===== config.mk =====
export PLATFORM = ihp-sg13g2
export DESIGN_NAME = cache_line_adapter_flat
export DESIGN_NICKNAME = d
export VERILOG_FILES = /design/src/rtl/cache_line_adapter_if.sv /design/src/rtl/cache_line_adapter.sv /design/src/flat_wrapper.sv
export SDC_FILE = /design/constraint.sdc
export NUM_CORES = 1
export LEC_CHECK = 0
export ABC_AREA = 1
export ABC_CLOCK_PERIOD_IN_PS = 3850
export BUFFER_PORTS_ARGS = -buffer_cell sg13g2_buf_2
export CORE_MARGIN = 17
export CORE_UTILIZATION = 50
export CTS_CLUSTER_SIZE = 8
export DETAILED_ROUTE_END_ITERATION = 7
export MAX_ROUTING_LAYER = Metal4
export PLACE_DENSITY = 0.8
export SLEW_MARGIN = 30
export SYNTH_ARGS = -nofsm -noshare
export SYNTH_HDL_FRONTEND = slang
export SYNTH_SLANG_ARGS = --single-unit

===== constraint.sdc =====
create_clock -name clk -period 3.85 [get_ports clk]
set_input_delay 0.5775 -clock clk [delete_from_list [all_inputs] [get_ports clk]]
set_output_delay 0.5775 -clock clk [all_outputs]
set_load 0.01 [all_outputs]

===== src/rtl/cache_line_adapter_if.sv =====
// cache_line_adapter_if: controller line port and memory beat port of the line adapter.
interface cache_line_adapter_if #(
   parameter int ADDR_W = 16,
   parameter int LINE_W = 128,
   parameter int BEAT_W = 32
);
   logic              line_read;
   logic              line_write;
   logic [ADDR_W-1:0] line_addr;
   logic [LINE_W-1:0] line_wdata;
   logic [LINE_W-1:0] line_rdata;
   logic              line_resp;
   logic              mem_req;
   logic              mem_we;
   logic [ADDR_W-1:0] mem_addr;
   logic [BEAT_W-1:0] mem_wdata;
   logic [BEAT_W-1:0] mem_rdata;
   logic              mem_ack;
   modport master (
      output line_read, line_write, line_addr, line_wdata, mem_rdata, mem_ack,
      input  line_rdata, line_resp, mem_req, mem_we, mem_addr, mem_wdata
   );
   modport slave (
      input  line_read, line_write, line_addr, line_wdata, mem_rdata, mem_ack,
      output line_rdata, line_resp, mem_req, mem_we, mem_addr, mem_wdata
   );
endinterface


===== src/rtl/cache_line_adapter.sv =====
// cache_line_adapter: splits one line fill/write-back into a burst of req/ack memory beats.
module cache_line_adapter #(
   parameter int ADDR_W = 16,
   parameter int LINE_W = 128,
   parameter int BEAT_W = 32
) (
   input logic                clk,
   input logic                rst,
   cache_line_adapter_if.slave bus
);
   localparam int BEATS = LINE_W / BEAT_W;
   localparam int OFF   = $clog2(LINE_W / 8);
   localparam int BOFF  = $clog2(BEAT_W / 8);
   localparam int CW    = BEATS > 1 ? $clog2(BEATS) : 1;
   localparam logic [CW-1:0]     LAST  = CW'(BEATS - 1);
   localparam logic [ADDR_W-1:0] LMASK = {{(ADDR_W-OFF){1'b1}}, {OFF{1'b0}}};

   typedef enum logic [1:0] {IDLE, WB, FILL, RESP} state_t;

   state_t            state_q, state_d;
   logic [CW-1:0]     cnt_q, cnt_d;
   logic [LINE_W-1:0] buf_q, buf_d;
   logic [ADDR_W-1:0] base_q, base_d;

   always_ff @(posedge clk or posedge rst)
      if (rst) begin
         state_q <= IDLE;
         cnt_q   <= '0;
         buf_q   <= '0;
         base_q  <= '0;
      end else begin
         state_q <= state_d;
         cnt_q   <= cnt_d;
         buf_q   <= buf_d;
         base_q  <= base_d;
      end

   always_comb begin
      state_d = state_q;
      cnt_d   = cnt_q;
      buf_d   = buf_q;
      base_d  = base_q;
      case (state_q)
         IDLE:
            if (bus.line_write || bus.line_read) begin
               state_d = bus.line_write ? WB : FILL;
               base_d  = bus.line_addr & LMASK;
               buf_d   = bus.line_write ? bus.line_wdata : buf_q;
               cnt_d   = '0;
            end
         WB, FILL:
            if (bus.mem_ack) begin
               if (state_q == FILL) buf_d[cnt_q*BEAT_W +: BEAT_W] = bus.mem_rdata;
               cnt_d   = cnt_q == LAST ? cnt_q : cnt_q + 1'b1;
               state_d = cnt_q == LAST ? RESP : state_q;
            end
         default: state_d = IDLE;
      endcase
   end

   // base is line-aligned, so OR-ing in the beat offset never carries out of the line
   assign bus.mem_addr   = base_q | (ADDR_W'(cnt_q) << BOFF);
   assign bus.mem_wdata  = buf_q[cnt_q*BEAT_W +: BEAT_W];
   assign bus.mem_req    = state_q == WB || state_q == FILL;
   assign bus.mem_we     = state_q == WB;
   assign bus.line_resp  = state_q == RESP;
   assign bus.line_rdata = buf_q;
endmodule


===== src/flat_wrapper.sv =====
// flat-port wrapper written by rule: the top's interface ports become plain ports
module cache_line_adapter_flat 
#(
   parameter int ADDR_W = 16,
   parameter int LINE_W = 128,
   parameter int BEAT_W = 32
)
  (clk, rst, bus_line_read, bus_line_write, bus_line_addr, bus_line_wdata, bus_mem_rdata, bus_mem_ack, bus_line_rdata, bus_line_resp, bus_mem_req, bus_mem_we, bus_mem_addr, bus_mem_wdata);
  cache_line_adapter_if #(.ADDR_W(ADDR_W), .LINE_W(LINE_W), .BEAT_W(BEAT_W)) bus_i ();
  input logic clk;
  input logic rst;
  input wire logic [$bits(bus_i.line_read)-1:0] bus_line_read;
  input wire logic [$bits(bus_i.line_write)-1:0] bus_line_write;
  input wire logic [$bits(bus_i.line_addr)-1:0] bus_line_addr;
  input wire logic [$bits(bus_i.line_wdata)-1:0] bus_line_wdata;
  input wire logic [$bits(bus_i.mem_rdata)-1:0] bus_mem_rdata;
  input wire logic [$bits(bus_i.mem_ack)-1:0] bus_mem_ack;
  output wire logic [$bits(bus_i.line_rdata)-1:0] bus_line_rdata;
  output wire logic [$bits(bus_i.line_resp)-1:0] bus_line_resp;
  output wire logic [$bits(bus_i.mem_req)-1:0] bus_mem_req;
  output wire logic [$bits(bus_i.mem_we)-1:0] bus_mem_we;
  output wire logic [$bits(bus_i.mem_addr)-1:0] bus_mem_addr;
  output wire logic [$bits(bus_i.mem_wdata)-1:0] bus_mem_wdata;
  assign bus_i.line_read = bus_line_read;
  assign bus_i.line_write = bus_line_write;
  assign bus_i.line_addr = bus_line_addr;
  assign bus_i.line_wdata = bus_line_wdata;
  assign bus_i.mem_rdata = bus_mem_rdata;
  assign bus_i.mem_ack = bus_mem_ack;
  assign bus_line_rdata = bus_i.line_rdata;
  assign bus_line_resp = bus_i.line_resp;
  assign bus_mem_req = bus_i.mem_req;
  assign bus_mem_we = bus_i.mem_we;
  assign bus_mem_addr = bus_i.mem_addr;
  assign bus_mem_wdata = bus_i.mem_wdata;
  cache_line_adapter #(.ADDR_W(ADDR_W), .LINE_W(LINE_W), .BEAT_W(BEAT_W)) u_core (.clk(clk), .rst(rst), .bus(bus_i));
endmodule

# ---- After elaboration in Yosys (flattened, before gate mapping)
# Cells that the tools add are included.
dict set report op_classes {
  n_div 0
  n_reduce_logical 9
  mux 15
  addsub 2
  eq_ne 10
  shift 3
  n_bitwise 1
  multipliers 0
  n_lt_le_gt_ge 0
}
# op count
set op_table {}
lappend op_table {{$mux 128} 4}
lappend op_table {{$pmux 128 s2} 1}
lappend op_table {{$bwmux 128} 1}
lappend op_table {{$shift 32x34->128 const A} 1}
lappend op_table {{$shiftx 128x8->32} 1}
lappend op_table {{$shiftx 32x34->128} 1}
lappend op_table {{$neg 7->34} 1}
lappend op_table {{$or 16x4->16} 1}
lappend op_table {{$mux 2} 7}
lappend op_table {{$pmux 2 s2} 2}
lappend op_table {{$eq 2x2->1 const B} 3}
lappend op_table {{$ne 2x1->1 const B} 3}
lappend op_table {{$ne 2x2->1 const B} 3}
lappend op_table {{$reduce_and 5->1} 1}
lappend op_table {{$reduce_and 4->1} 1}
lappend op_table {{$reduce_and 3->1} 1}
lappend op_table {{$add 2x1->2 const B} 1}
lappend op_table {{$eq 2x1->1 const B} 1}
lappend op_table {{$logic_not 2->1} 1}
lappend op_table {{$logic_or 1x1->1} 2}
lappend op_table {{$reduce_and 2->1} 1}
lappend op_table {{$reduce_bool 2->1} 1}
lappend op_table {{$reduce_or 2->1} 1}
dict set report totals {
  latchBits 0
  out_inout_bits 179
  ramBits 0
  word_cells 44
  romBits 0
  in_bits 181
  regBits 144
  memories 0
}

# ---- Longest topological paths before layout
# Gate-level depths: netlist of the first run.
dict set report logic_depth {
  word_depth 6
  mapped_depth 9
  depth_no_buf 7
}

# ---- Least setup slack after synthesis of the first run
# No wires, ideal clock.
dict set report synth_timing {
  kind {flip-flop to output port}
  start {reg u_core.cnt_q[0]}
  end {out bus_mem_wdata[11]}
  path_stages_with_launch 8
  arrival_ns 0.903
  path_slack_ns 2.370
  path_buffers 4
  t_required_ns 3.273
  path_cell_list {dfrbpq_1 -> buf_8 -> nor2b_1 -> buf_8 -> buf_8 -> buf_2 -> a22oi_1 -> nand2_1}
}
dict set report synth_via {
  elab_chain_len 1
}
# item line
set synth_lines {}
lappend synth_lines {{start, declared} cache_line_adapter.sv:21} ;# logic [CW-1:0] cnt_q, cnt_d;
lappend synth_lines {{start signal, assigned} cache_line_adapter.sv:33} ;# cnt_q <= cnt_d;
lappend synth_lines {{$shiftx 128x8->32} cache_line_adapter.sv:63} ;# assign bus.mem_wdata = buf_q[cnt_q*BEAT_W +: BEAT_W];
lappend synth_lines {{end, declared} flat_wrapper.sv:23} ;# output wire logic [$bits(bus_i.mem_wdata)-1:0] bus_mem_wdata;
# Every way passes these cells.

# ---- Final worst setup path of the first run
dict set report layout_timing {
  start {reg u_core.cnt_q[0]}
  end {out bus_mem_wdata[19]}
}
# Same word-level chain as after synthesis.

==> results of run 1 <==
==> report_power, final <==
group,internal [mW],switching [mW]
Combinational,1.39,2.46
Sequential,2.90,0.335
Clock,1.24,0.554
==> cells by family (layout without fill, tap and decap cells) <==
kind of cell | Yosys count | in the layout | synth area share, %
AND/OR/NAND/NOR | 739 | 739 | 37.7
buffers and inverters | 100 | 565 | 9.21
AO/OA/AOI/OAI | 168 | 168 | 9.72
other | 1 | 2 | 0.0431
multiplexers | 12 | 12 | 1.29
flip-flops | 144 | 144 | 41.9
XOR/XNOR | 2 | 2 | 0.172
==> state kept, by name, indices dropped and copies added, names as in the netlist <==
name and flops:
u_core.base_q 12, u_core.bus.line_rdata 128, u_core.cnt_q 2, u_core.state_q 2
==> metrics by stage <==
step	hold slack, ns	power, mW
3_3_place_gp	0.296	6.95
2_1_floorplan	0.306	6.12
4_1_cts	0.308	8.88
6_report	0.307	8.89
3_5_place_dp	0.301	7.06
5_1_grt	0.320	9.39
==> final cells by class <==
class | count | area (sq um)
fill | 1739 | 12000
multi-input combinational | 921 | 8230
sequential | 144 | 7050
timing repair buffer | 492 | 4210
clock buffer | 49 | 1500
clock inverter | 16 | 87.1
inverter | 8 | 50.8
tie | 2 | 14.5
==> synthesized netlist by cell type <==
cell type and n:
a21oi_1 4, tielo 1, mux2_1 12, a22oi_1 64
dfrbpq_1 144, nand2_1 443, nor2_2 7, xor2_1 1
buf_16 2, buf_1 11, nor2b_1 5, buf_8 37
nor3_1 1, inv_4 1, buf_2 28, inv_1 6
buf_4 14, xnor2_1 1, nand3_1 35, nand2_2 243
inv_2 1, nor2_1 5, o21ai_1 100
==> layer usage <==
layer / vias up / global-route usage (%)
Metal1: 4769 / -
Metal2: 4377 / 31.5
Metal3: 417 / 20.2
Metal4: 0 / 0.306
Metal5: - / -
==> worst min-delay path: stages, from the launching register on <==
cell and delay, ns:
dfrbpq_1 0.18, nand2_1 0.04, nand2_1 0.04
==> final timing paths <==
| path | to | slack (ns) |
|---|---|---|
| min in group asynchronous | u_core.base_q[8] | 0.52 |
| min reg2reg | u_core.bus.line_rdata[31] | 0.31 |
| max reg2reg | u_core.bus.line_rdata[48] | 1.57 |
| max | bus_mem_wdata[19] | 1.26 |
| max in group asynchronous | u_core.bus.line_rdata[47] | 2.34 |
| min | u_core.bus.line_rdata[31] | 0.31 |
==> reports/results.txt, run 1 <==
CTS tree -> done
fin crit period -> 2.59 ns
cells along the critical path -> nor2b_1 -> buf_1 -> buf_1 -> buf_1 -> buf_1 -> a22oi_1 -> nand2_1 -> buf_2
Core Rows -> 48
port buffer count -> 353
failing checks -> fanout limit
Worst R2R Path Depth -> 12
#FFs+latches synth -> 144
clock slew at the register clock pins of the worst setup and hold paths -> 0.03 ns
RSZ-0062 raised after global routing -> no
reg2reg start -> u_core.state_q[1]
Max Buffers Root-to-Sink -> 3
DR top layer -> Metal4
status -> complete, but fails checks
Post-Syn Area -> 16800 sq um
most common cell after layout, fill and taps aside -> nand2_1
sequential area share after synthesis -> 41.9%
crit path launch type -> flip-flop
CTS H-Tree Depth -> 5
overall routed net length -> 46.4 mm
Static Leak -> 911 nW
relative slew slack -> 83.2%
die height -> 218 um
CP endpoint kind -> primary output
WL per Instance -> 28.4 um
pwr dens -> 420 nW/um^2
Inserted Diodes -> 0
placed insts -> 1567
area delta synth->final -> 25.6%
critical path's slowest cell -> nor2b_1
Worst Path Required -> 3.27 ns
Die Wd -> 218 um
post-layout util -> 63.8%
Syn Inst Count -> 1166
Final period util -> 67.1%
YS warnings -> 1
WP data arrival -> 2.01 ns
Placed Area -> 19600 sq um
final instance area -> 21200 sq um
cell count along the critical path -> 8
Metal4 Wirelength -> 2.49 mm
fin cells -> 1632
io pins -> 360
worst slew pin tran -> 0.421 ns
max-fanout violation count -> 1
Syn Area/Cell -> 14.4 sq um
antenna violations before repair -> 0
hold path start -> u_core.bus.line_rdata[31]
critical path type -> flip-flop to primary output
worst-path fanout max -> 8
Metal3 Routed Length -> 20.9 mm
post-synth cell types -> 23
worst-skew pair later-pin latency -> 0.37 ns
Metal2 Wirelength -> 23.0 mm
Initial Utilization -> 50.8%
Hold Path Class -> flip-flop to flip-flop
Final setup viols -> 0
final net count -> 1799
number of DRC markers in iteration 0 -> 549
Final Hold Fails -> 0
Max VDD drop -> 15200 uV
delay of the slowest critical-path stage -> 0.30 ns
detail-routed via count per cell -> 5.86
top cell type's share of synthesized area -> 41.9%
Slew Viols, Final -> 0
Worst Hold Depth -> 2
die area -> 47300 sq um
Worst Path Buf+Inv -> 5
Tapcell Cnt -> 0
drt pass-1 iters -> 5
DRC viols -> 0
share of post-route cells with drive strength above 1 -> 40.1%
area leader, netlist -> dfrbpq_1
Fmax -> 0.387 GHz
root buf cell -> buf_8
delay-heaviest family, CP -> buffers and inverters
Gates resized, CTS repair -> 0
Post-CTS Setup Inserts -> 0
hold bufs inserted after CTS -> 0
largest net degree at the start of global routing -> 17
CTS Buf Count -> 49
global-route wire length before repair -> 69.8 mm
Synth area leaders -> dfrbpq_1, nand2_1, nand2_2, o21ai_1, buf_8
worst setup path start -> u_core.cnt_q[0]
pre-CTS setup slack -> 1.64 ns
total negative slack -> 0 ns
Tot GR Track Use -> 17.6%
Worst Clk Skew -> 0.00406 ns
number of global-route vias before repair -> 9531
max-cap viol count -> 0
CORE AREA -> 33200 sq um
most frequent cells in the layout -> nand2_1, buf_2, nand2_2, dfrbpq_1, buf_1
Detail Route Antenna Nets -> 0
GP Congestion -> 0.734
via count -> 9563
Final HPWL DP -> 37.5 mm
cell mode on critical path -> buf_1
CTS sink cnt -> 144
grt ovf -> 0
Worst Slack Setup Final -> 1.26 ns
Power figures use the tool's default switching activity.
==> run 2: changes to the inputs <==
Settings changed: ABC_CLOCK_PERIOD_IN_PS 3850 to 2500.
Clock period 3.85 ns to 2.5 ns, I/O delays scaled along.
==> run 2 against run 1 <==
The run still ends with fanout limit unresolved. Worst hold slack got worse by 0.11 ns. Clock skew decreased by 0.00080 ns. Cell count increased by 0.67%. Clock power increased by 53%. Die area unchanged. First-iteration DRC count decreased by 2.7%. Via count decreased by 2.0%. Sequential share of layout area decreased by 0.20 points. Cell area increased by 0.61%. Core utilization increased by 0.39 points. Global-route usage about the same. Critical path type unchanged.
==> reports/results.txt, run 2 (synthesis gave the netlist of run 1 again) <==
status -> complete, but fails checks (unchanged)
failing checks -> fanout limit (unchanged)
crit path launch type -> flip-flop (unchanged)
RSZ-0062 raised after global routing -> no (unchanged)
Slew Viols, Final -> 0 (unchanged)
WL per Instance -> 28.4 um (about the same)
root buf cell -> buf_8 (unchanged)
CTS H-Tree Depth -> 5 (unchanged)
Hold Path Class -> primary input to flip-flop (was flip-flop to flip-flop)
Tapcell Cnt -> 0 (unchanged)
clock slew at the register clock pins of the worst setup and hold paths -> 0.03 ns (about the same)
grt ovf -> 0 (unchanged)
via count -> 9375 (was 9563)
max-fanout violation count -> 1 (unchanged)
Static Leak -> 896 nW (was 911 nW)
Metal4 Wirelength -> 1.92 mm (was 2.49 mm)
Max Buffers Root-to-Sink -> 3 (unchanged)
Core Rows -> 48 (unchanged)
fin crit period -> 2.11 ns
Fillers -> 1736 (was 1739)
critical path type -> flip-flop to primary output (unchanged)
hold bufs inserted after CTS -> 0 (unchanged)
CORE AREA -> 33200 sq um (unchanged)
most frequent cells in the layout -> nand2_1, buf_2, nand2_2, dfrbpq_1, buf_1 (unchanged)
Final period util -> 84.2%
worst slew pin tran -> 0.444 ns (was 0.421 ns)
DRC viols -> 0 (unchanged)
Post-CTS Setup Inserts -> 0 (unchanged)
number of DRC markers in iteration 0 -> 534 (was 549)
pwr dens -> 647 nW/um^2 (was 420 nW/um^2)
CTS sink cnt -> 144 (unchanged)
drt pass-1 iters -> 4 (was 5)
Final setup viols -> 0 (unchanged)
relative slew slack -> 82.3% (was 83.2%)
global-route wire length before repair -> 69.4 mm (was 69.8 mm)
Placed Area -> 19700 sq um (was 19600 sq um)
overall routed net length -> 46.7 mm (was 46.4 mm)
worst-skew pair later-pin latency -> 0.37 ns (about the same)
Metal3 Routed Length -> 21.0 mm (was 20.9 mm)
final net count -> 1810 (was 1799)
Worst Clk Skew -> 0.00327 ns (was 0.00406 ns)
most common cell after layout, fill and taps aside -> nand2_1 (unchanged)
r2r setup slk -> 0.63 ns (was 1.57 ns)
Initial Utilization -> 50.8% (unchanged)
Gates resized, CTS repair -> 0 (unchanged)
max-cap viol count -> 0 (unchanged)
number of global-route vias before repair -> 9564 (was 9531)
max reg flops -> 128 (unchanged)
Max VDD drop -> 18800 uV (was 15200 uV)
CP endpoint kind -> primary output (unchanged)
share of post-route cells with drive strength above 1 -> 40.7% (was 40.1%)
Tot GR Track Use -> 17.6% (about the same)
Worst Path Required -> 2.12 ns (was 3.27 ns)
largest net degree at the start of global routing -> 17 (unchanged)
Detail Route Antenna Nets -> 0 (unchanged)
antenna violations before repair -> 0 (unchanged)
worst-path fanout max -> 8 (unchanged)
final instance area -> 21300 sq um (was 21200 sq um)
Fmax -> 0.475 GHz
die area -> 47300 sq um (unchanged)
total power -> 13.8 mW (was 8.89 mW)
CTS tree -> done (unchanged)
area delta synth->final -> 26.3% (was 25.6%)
Die Wd -> 218 um (unchanged)
CTS Buf Count -> 49 (unchanged)
io pins -> 360 (unchanged)
port buffer count -> 353 (unchanged)
Metal2 Wirelength -> 23.8 mm (was 23.0 mm)
Inserted Diodes -> 0 (unchanged)
detail-routed via count per cell -> 5.71 (was 5.86)
die height -> 218 um (unchanged)
Final HPWL DP -> 37.8 mm (was 37.5 mm)
WP data arrival -> 1.73 ns (was 2.01 ns)
Final Hold Fails -> 0 (unchanged)
total negative slack -> 0 ns (unchanged)
GP Congestion -> 0.727 (was 0.734)
[run 2: changes by cell type in the layout (fill, tap and decap cells not counted)]
cell and delta:
buf_1 -3, buf_4 +4, buf_2 +10, inv_1 -1, inv_2 +1
[run 2: area by class of cell]
| class | instances | area, sq um | area share [%] |
|---|---|---|---|
| Clock inverter | 16 | 87.1 | 0.409 |
| Tie cell | 2 | 14.5 | 0.0682 |
| Clock buffer | 49 | 1500 | 7.07 |
| Timing Repair Buffer | 503 | 4340 | 20.4 |
| Sequential cell | 144 | 7050 | 33.1 |
| Multi-Input combinational cell | 921 | 8230 | 38.7 |
| Inverter | 8 | 52.6 | 0.247 |
[run 2: routing by layer]
metal | global-route usage [%] | part of all wire (%) | vias up
Metal4 | 0.613 | 4.1 | 0
Metal1 | - | - | 4797
Metal2 | 31.1 | 51 | 4308
Metal3 | 20.3 | 45 | 270
Metal5 | - | 0 | -
[run 2: final timing paths]
check,start,endpoint,depth (start not counted)
worst max-delay path,u_core.cnt_q[0],bus_mem_wdata[19],6
worst min-delay path,bus_line_addr[14],u_core.base_q[14],2
worst max register to register,u_core.state_q[1],u_core.bus.line_rdata[117],8
worst min register to register,u_core.bus.line_rdata[42],u_core.bus.line_rdata[42],2
max in group asynchronous,rst,u_core.bus.line_rdata[77],5
min in group asynchronous,rst,u_core.base_q[13],2
[run 2: through the flow]
stage          instances  worst slack (ns)  utilization [%]  hold WS [ns]
4_1_cts             1643             0.355             64.1         0.177
5_1_grt             1643             0.202             64.1         0.170
3_3_place_gp        1578             0.684             59.3         0.300
6_report            1643             0.394             64.1         0.201
3_5_place_dp        1578             0.639             59.3         0.306
2_1_floorplan       1167             0.663                -         0.306
[run 2: worst max-delay path, stage by stage (launching register included)]
cell	delay, ns
dfrbpq_1	0.25
nor2b_1	0.36
buf_1	0.27
buf_1	0.23
a22oi_1	0.11
nand2_1	0.05
buf_2	0.09
[run 2: report_power, final]
group / internal (mW) / total [mW] / switching [mW]
clock: 1.91 / 2.76 / 0.846
combinational: 2.19 / 6.01 / 3.82
sequential: 4.47 / 4.99 / 0.520
total: 8.58 / 13.8 / 5.19
==> run 3: changes to the inputs <==
Settings changed: ABC_AREA 1 to 0, ABC_CLOCK_PERIOD_IN_PS 2500 to 2100, PLACE_DENSITY 0.8 to 0.82.
Clock period 2.5 ns to 2.1 ns, I/O delays scaled along.
==> run 3 against run 2 <==
The run still ends with fanout limit unresolved. Register-to-register slack worse by 0.13 ns. Critical endpoint is now bus_mem_wdata[18]. First-iteration DRC count is 1.9% higher. Sequential power is 22% higher. Flip-flop and latch count stayed put. Worst setup slack worse by 0.30 ns. Area after synthesis is 12% lower. Clock skew is 0.015 ns higher. Clock power is 19% higher.
==> reports/results.txt, run 3 <==
most common cell after layout, fill and taps aside -> buf_2 (was nand2_1)
total negative slack -> 0 ns (unchanged)
max reg flops -> 128 (unchanged)
relative slew slack -> 81.6% (was 82.3%)
CTS tree -> done (unchanged)
CTS Buf Count -> 49 (unchanged)
#FFs+latches synth -> 144 (unchanged)
Synth area leaders -> dfrbpq_1, mux2_1, mux4_1, nand3_1, o21ai_1 (was dfrbpq_1, nand2_1, nand2_2, o21ai_1, buf_8)
delay of the slowest critical-path stage -> 0.29 ns (was 0.36 ns)
Fmax -> 0.498 GHz
Max Buffers Root-to-Sink -> 3 (unchanged)
post-synth cell types -> 26 (was 23)
worst-skew pair later-pin latency -> 0.38 ns (was 0.37 ns)
fin crit period -> 2.01 ns
worst-path fanout max -> 8 (unchanged)
worst setup path start -> u_core.cnt_q[0] (unchanged)
Post-synth top cells -> dfrbpq_1, mux2_1, inv_1, nand3_1, o21ai_1 (was nand2_1, nand2_2, dfrbpq_1)
largest net degree at the start of global routing -> 17 (unchanged)
Initial Utilization -> 51.0% (was 50.8%)
reg2reg start -> u_core.cnt_q[1] (was u_core.state_q[1])
Core Rows -> 45 (was 48)
Tapcell Cnt -> 0 (unchanged)
Inserted Diodes -> 0 (unchanged)
critical path type -> flip-flop to primary output (unchanged)
most frequent cells in the layout -> buf_2, dfrbpq_1, buf_1, inv_1, mux2_1 (was nand2_1, buf_2, nand2_2, dfrbpq_1, buf_1)
max-cap viol count -> 0 (unchanged)
Final period util -> 95.6%
die height -> 207 um (was 218 um)
overall routed net length -> 41.6 mm (was 46.7 mm)
placed insts -> 1218 (was 1578)
CP endpoint kind -> primary output (unchanged)
Hold Path Class -> primary input to flip-flop (unchanged)
Multi-input gate area -> 6430 sq um (was 8230 sq um)
worst slew pin tran -> 0.461 ns (was 0.444 ns)
CTS sink cnt -> 144 (unchanged)
max-fanout violation count -> 1 (unchanged)
DRC viols -> 0 (unchanged)
Slew Viols, Final -> 0 (unchanged)
failing checks -> fanout limit (unchanged)
Storage cell area -> 7050 sq um (unchanged)
post-layout util -> 67.9% (was 64.1%)
CORE AREA -> 29200 sq um (was 33200 sq um)
antenna violations before repair -> 0 (unchanged)
number of DRC markers in iteration 0 -> 544 (was 534)
sequential area share after synthesis -> 47.4% (was 41.9%)
drt pass-1 iters -> 4 (unchanged)
Worst Path Required -> 1.78 ns (was 2.12 ns)
Detail Route Antenna Nets -> 0 (unchanged)
hold path start -> bus_line_addr[6] (was bus_line_addr[14])
CTS H-Tree Depth -> 5 (unchanged)
Gates resized, CTS repair -> 0 (unchanged)
area leader, netlist -> dfrbpq_1 (unchanged)
port buffer count -> 353 (unchanged)
grt ovf -> 0 (unchanged)
status -> complete, but fails checks (unchanged)
Final HPWL DP -> 32.9 mm (was 37.8 mm)
final net count -> 1450 (was 1810)
hold bufs inserted after CTS -> 0 (unchanged)
number of global-route vias before repair -> 7945 (was 9564)
Syn Inst Count -> 810 (was 1166)
Main synth FF type -> dfrbpq_1 (unchanged)
Static Leak -> 749 nW (was 896 nW)
via count -> 7858 (was 9375)
critical path's slowest cell -> buf_1 (was nor2b_1)
delay-heaviest family, CP -> buffers and inverters (unchanged)
Worst Path Buf+Inv -> 4 (was 3)
die area -> 42700 sq um (was 47300 sq um)
global-route wire length before repair -> 60.9 mm (was 69.4 mm)
io pins -> 360 (unchanged)
YS warnings -> 1 (unchanged)
WP data arrival -> 1.69 ns (was 1.73 ns)
cell mode on critical path -> buf_1 (unchanged)
Tot GR Track Use -> 17.5% (was 17.6%)
pwr dens -> 807 nW/um^2 (was 647 nW/um^2)
hold_ws -> 0.139 ns (was 0.201 ns)
Final Hold Fails -> 0 (unchanged)
Max VDD drop -> 7800 uV (was 18800 uV)
Fillers -> 1347 (was 1736)
area delta synth->final -> 33.2% (was 26.3%)
GP Congestion -> 0.746 (was 0.727)
Post-CTS Setup Inserts -> 0 (unchanged)
RSZ-0062 raised after global routing -> no (unchanged)
fin cells -> 1283 (was 1643)
WL per Instance -> 32.5 um (was 28.4 um)
top-count cell post-synth -> dfrbpq_1 (was nand2_1)
detail-routed via count per cell -> 6.12 (was 5.71)
Syn Area/Cell -> 18.4 sq um (was 14.4 sq um)
Worst Clk Skew -> 0.0183 ns (was 0.00327 ns)
share of post-route cells with drive strength above 1 -> 32.7% (was 40.7%)
root buf cell -> buf_8 (unchanged)
crit path launch type -> flip-flop (unchanged)
cells along the critical path -> buf_1 -> buf_1 -> buf_1 -> mux4_1 -> buf_2 (was nor2b_1 -> buf_1 -> buf_1 -> a22oi_1 -> nand2_1 -> buf_2)
Final setup viols -> 0 (unchanged)
Die Wd -> 207 um (was 218 um)
clock slew at the register clock pins of the worst setup and hold paths -> 0.03 ns (about the same)
top cell type's share of synthesized area -> 47.4% (was 41.9%)
Post-Syn Area -> 14900 sq um (was 16800 sq um)
-- run 3: kinds of logic after synthesis --
group | share of synthesized area (%)
AO/OA/AOI/OAI | 10.5
XOR/XNOR | 0.0975
buffers and inverters | 9.40
flip-flops | 47.4
multiplexers | 21.3
other | 0.0487
AND/OR/NAND/NOR | 11.3
-- run 3: where the power goes --
part	internal [mW]	switching (mW)
Combinational	3.23	3.43
Clock	2.28	1.01
Sequential	5.39	0.676
-- run 3: worst reg2reg max path, stage delays in order, from the launching register on --
cell and delay (ns):
dfrbpq_1 0.22, buf_1 0.25, inv_1 0.10, nand4_1 0.06, a21o_1 0.30, buf_4 0.23
buf_4 0.15, mux2_1 0.17
-- run 3: cell type report --
type | count | share of cell area [%]
tie | 2 | 0.0732
clock inverter | 16 | 0.439
inverter | 101 | 2.79
clock buffer | 49 | 7.58
sequential | 144 | 35.6
multi-input combinational | 488 | 32.4
timing repair buffer | 483 | 21.1
-- run 3: worst paths after layout --
check / endpoint / depth (start not counted) / slack (ns)
max: bus_mem_wdata[18] / 5 / 0.09
min reg2reg: u_core.base_q[11] / 1 / 0.31
max reg2reg: u_core.bus.line_rdata[34] / 7 / 0.50
min: u_core.base_q[6] / 2 / 0.14
max in group asynchronous: u_core.bus.line_rdata[76] / 5 / 1.22
min in group asynchronous: u_core.bus.line_rdata[107] / 3 / 0.43
-- run 3: per-stage QoR --
step	total power [mW]	worst slack, ns	instance area, sq um
detailed placement	12.7	0.488	18200
global route	16.8	0.00771	19800
floorplan	10.2	0.323	14900
finish	16.0	0.0916	19800
CTS	16.0	0.0903	19800
global placement	12.5	0.518	18200
-- run 3: layer usage --
metal | vias up | wire length (um) | global-route usage (%)
Metal1 | 3910 | - | -
Metal2 | 3712 | 21100 | 31.0
Metal3 | 236 | 19100 | 20.3
Metal4 | 0 | 1470 | 0.489
Metal5 | - | 0 | -
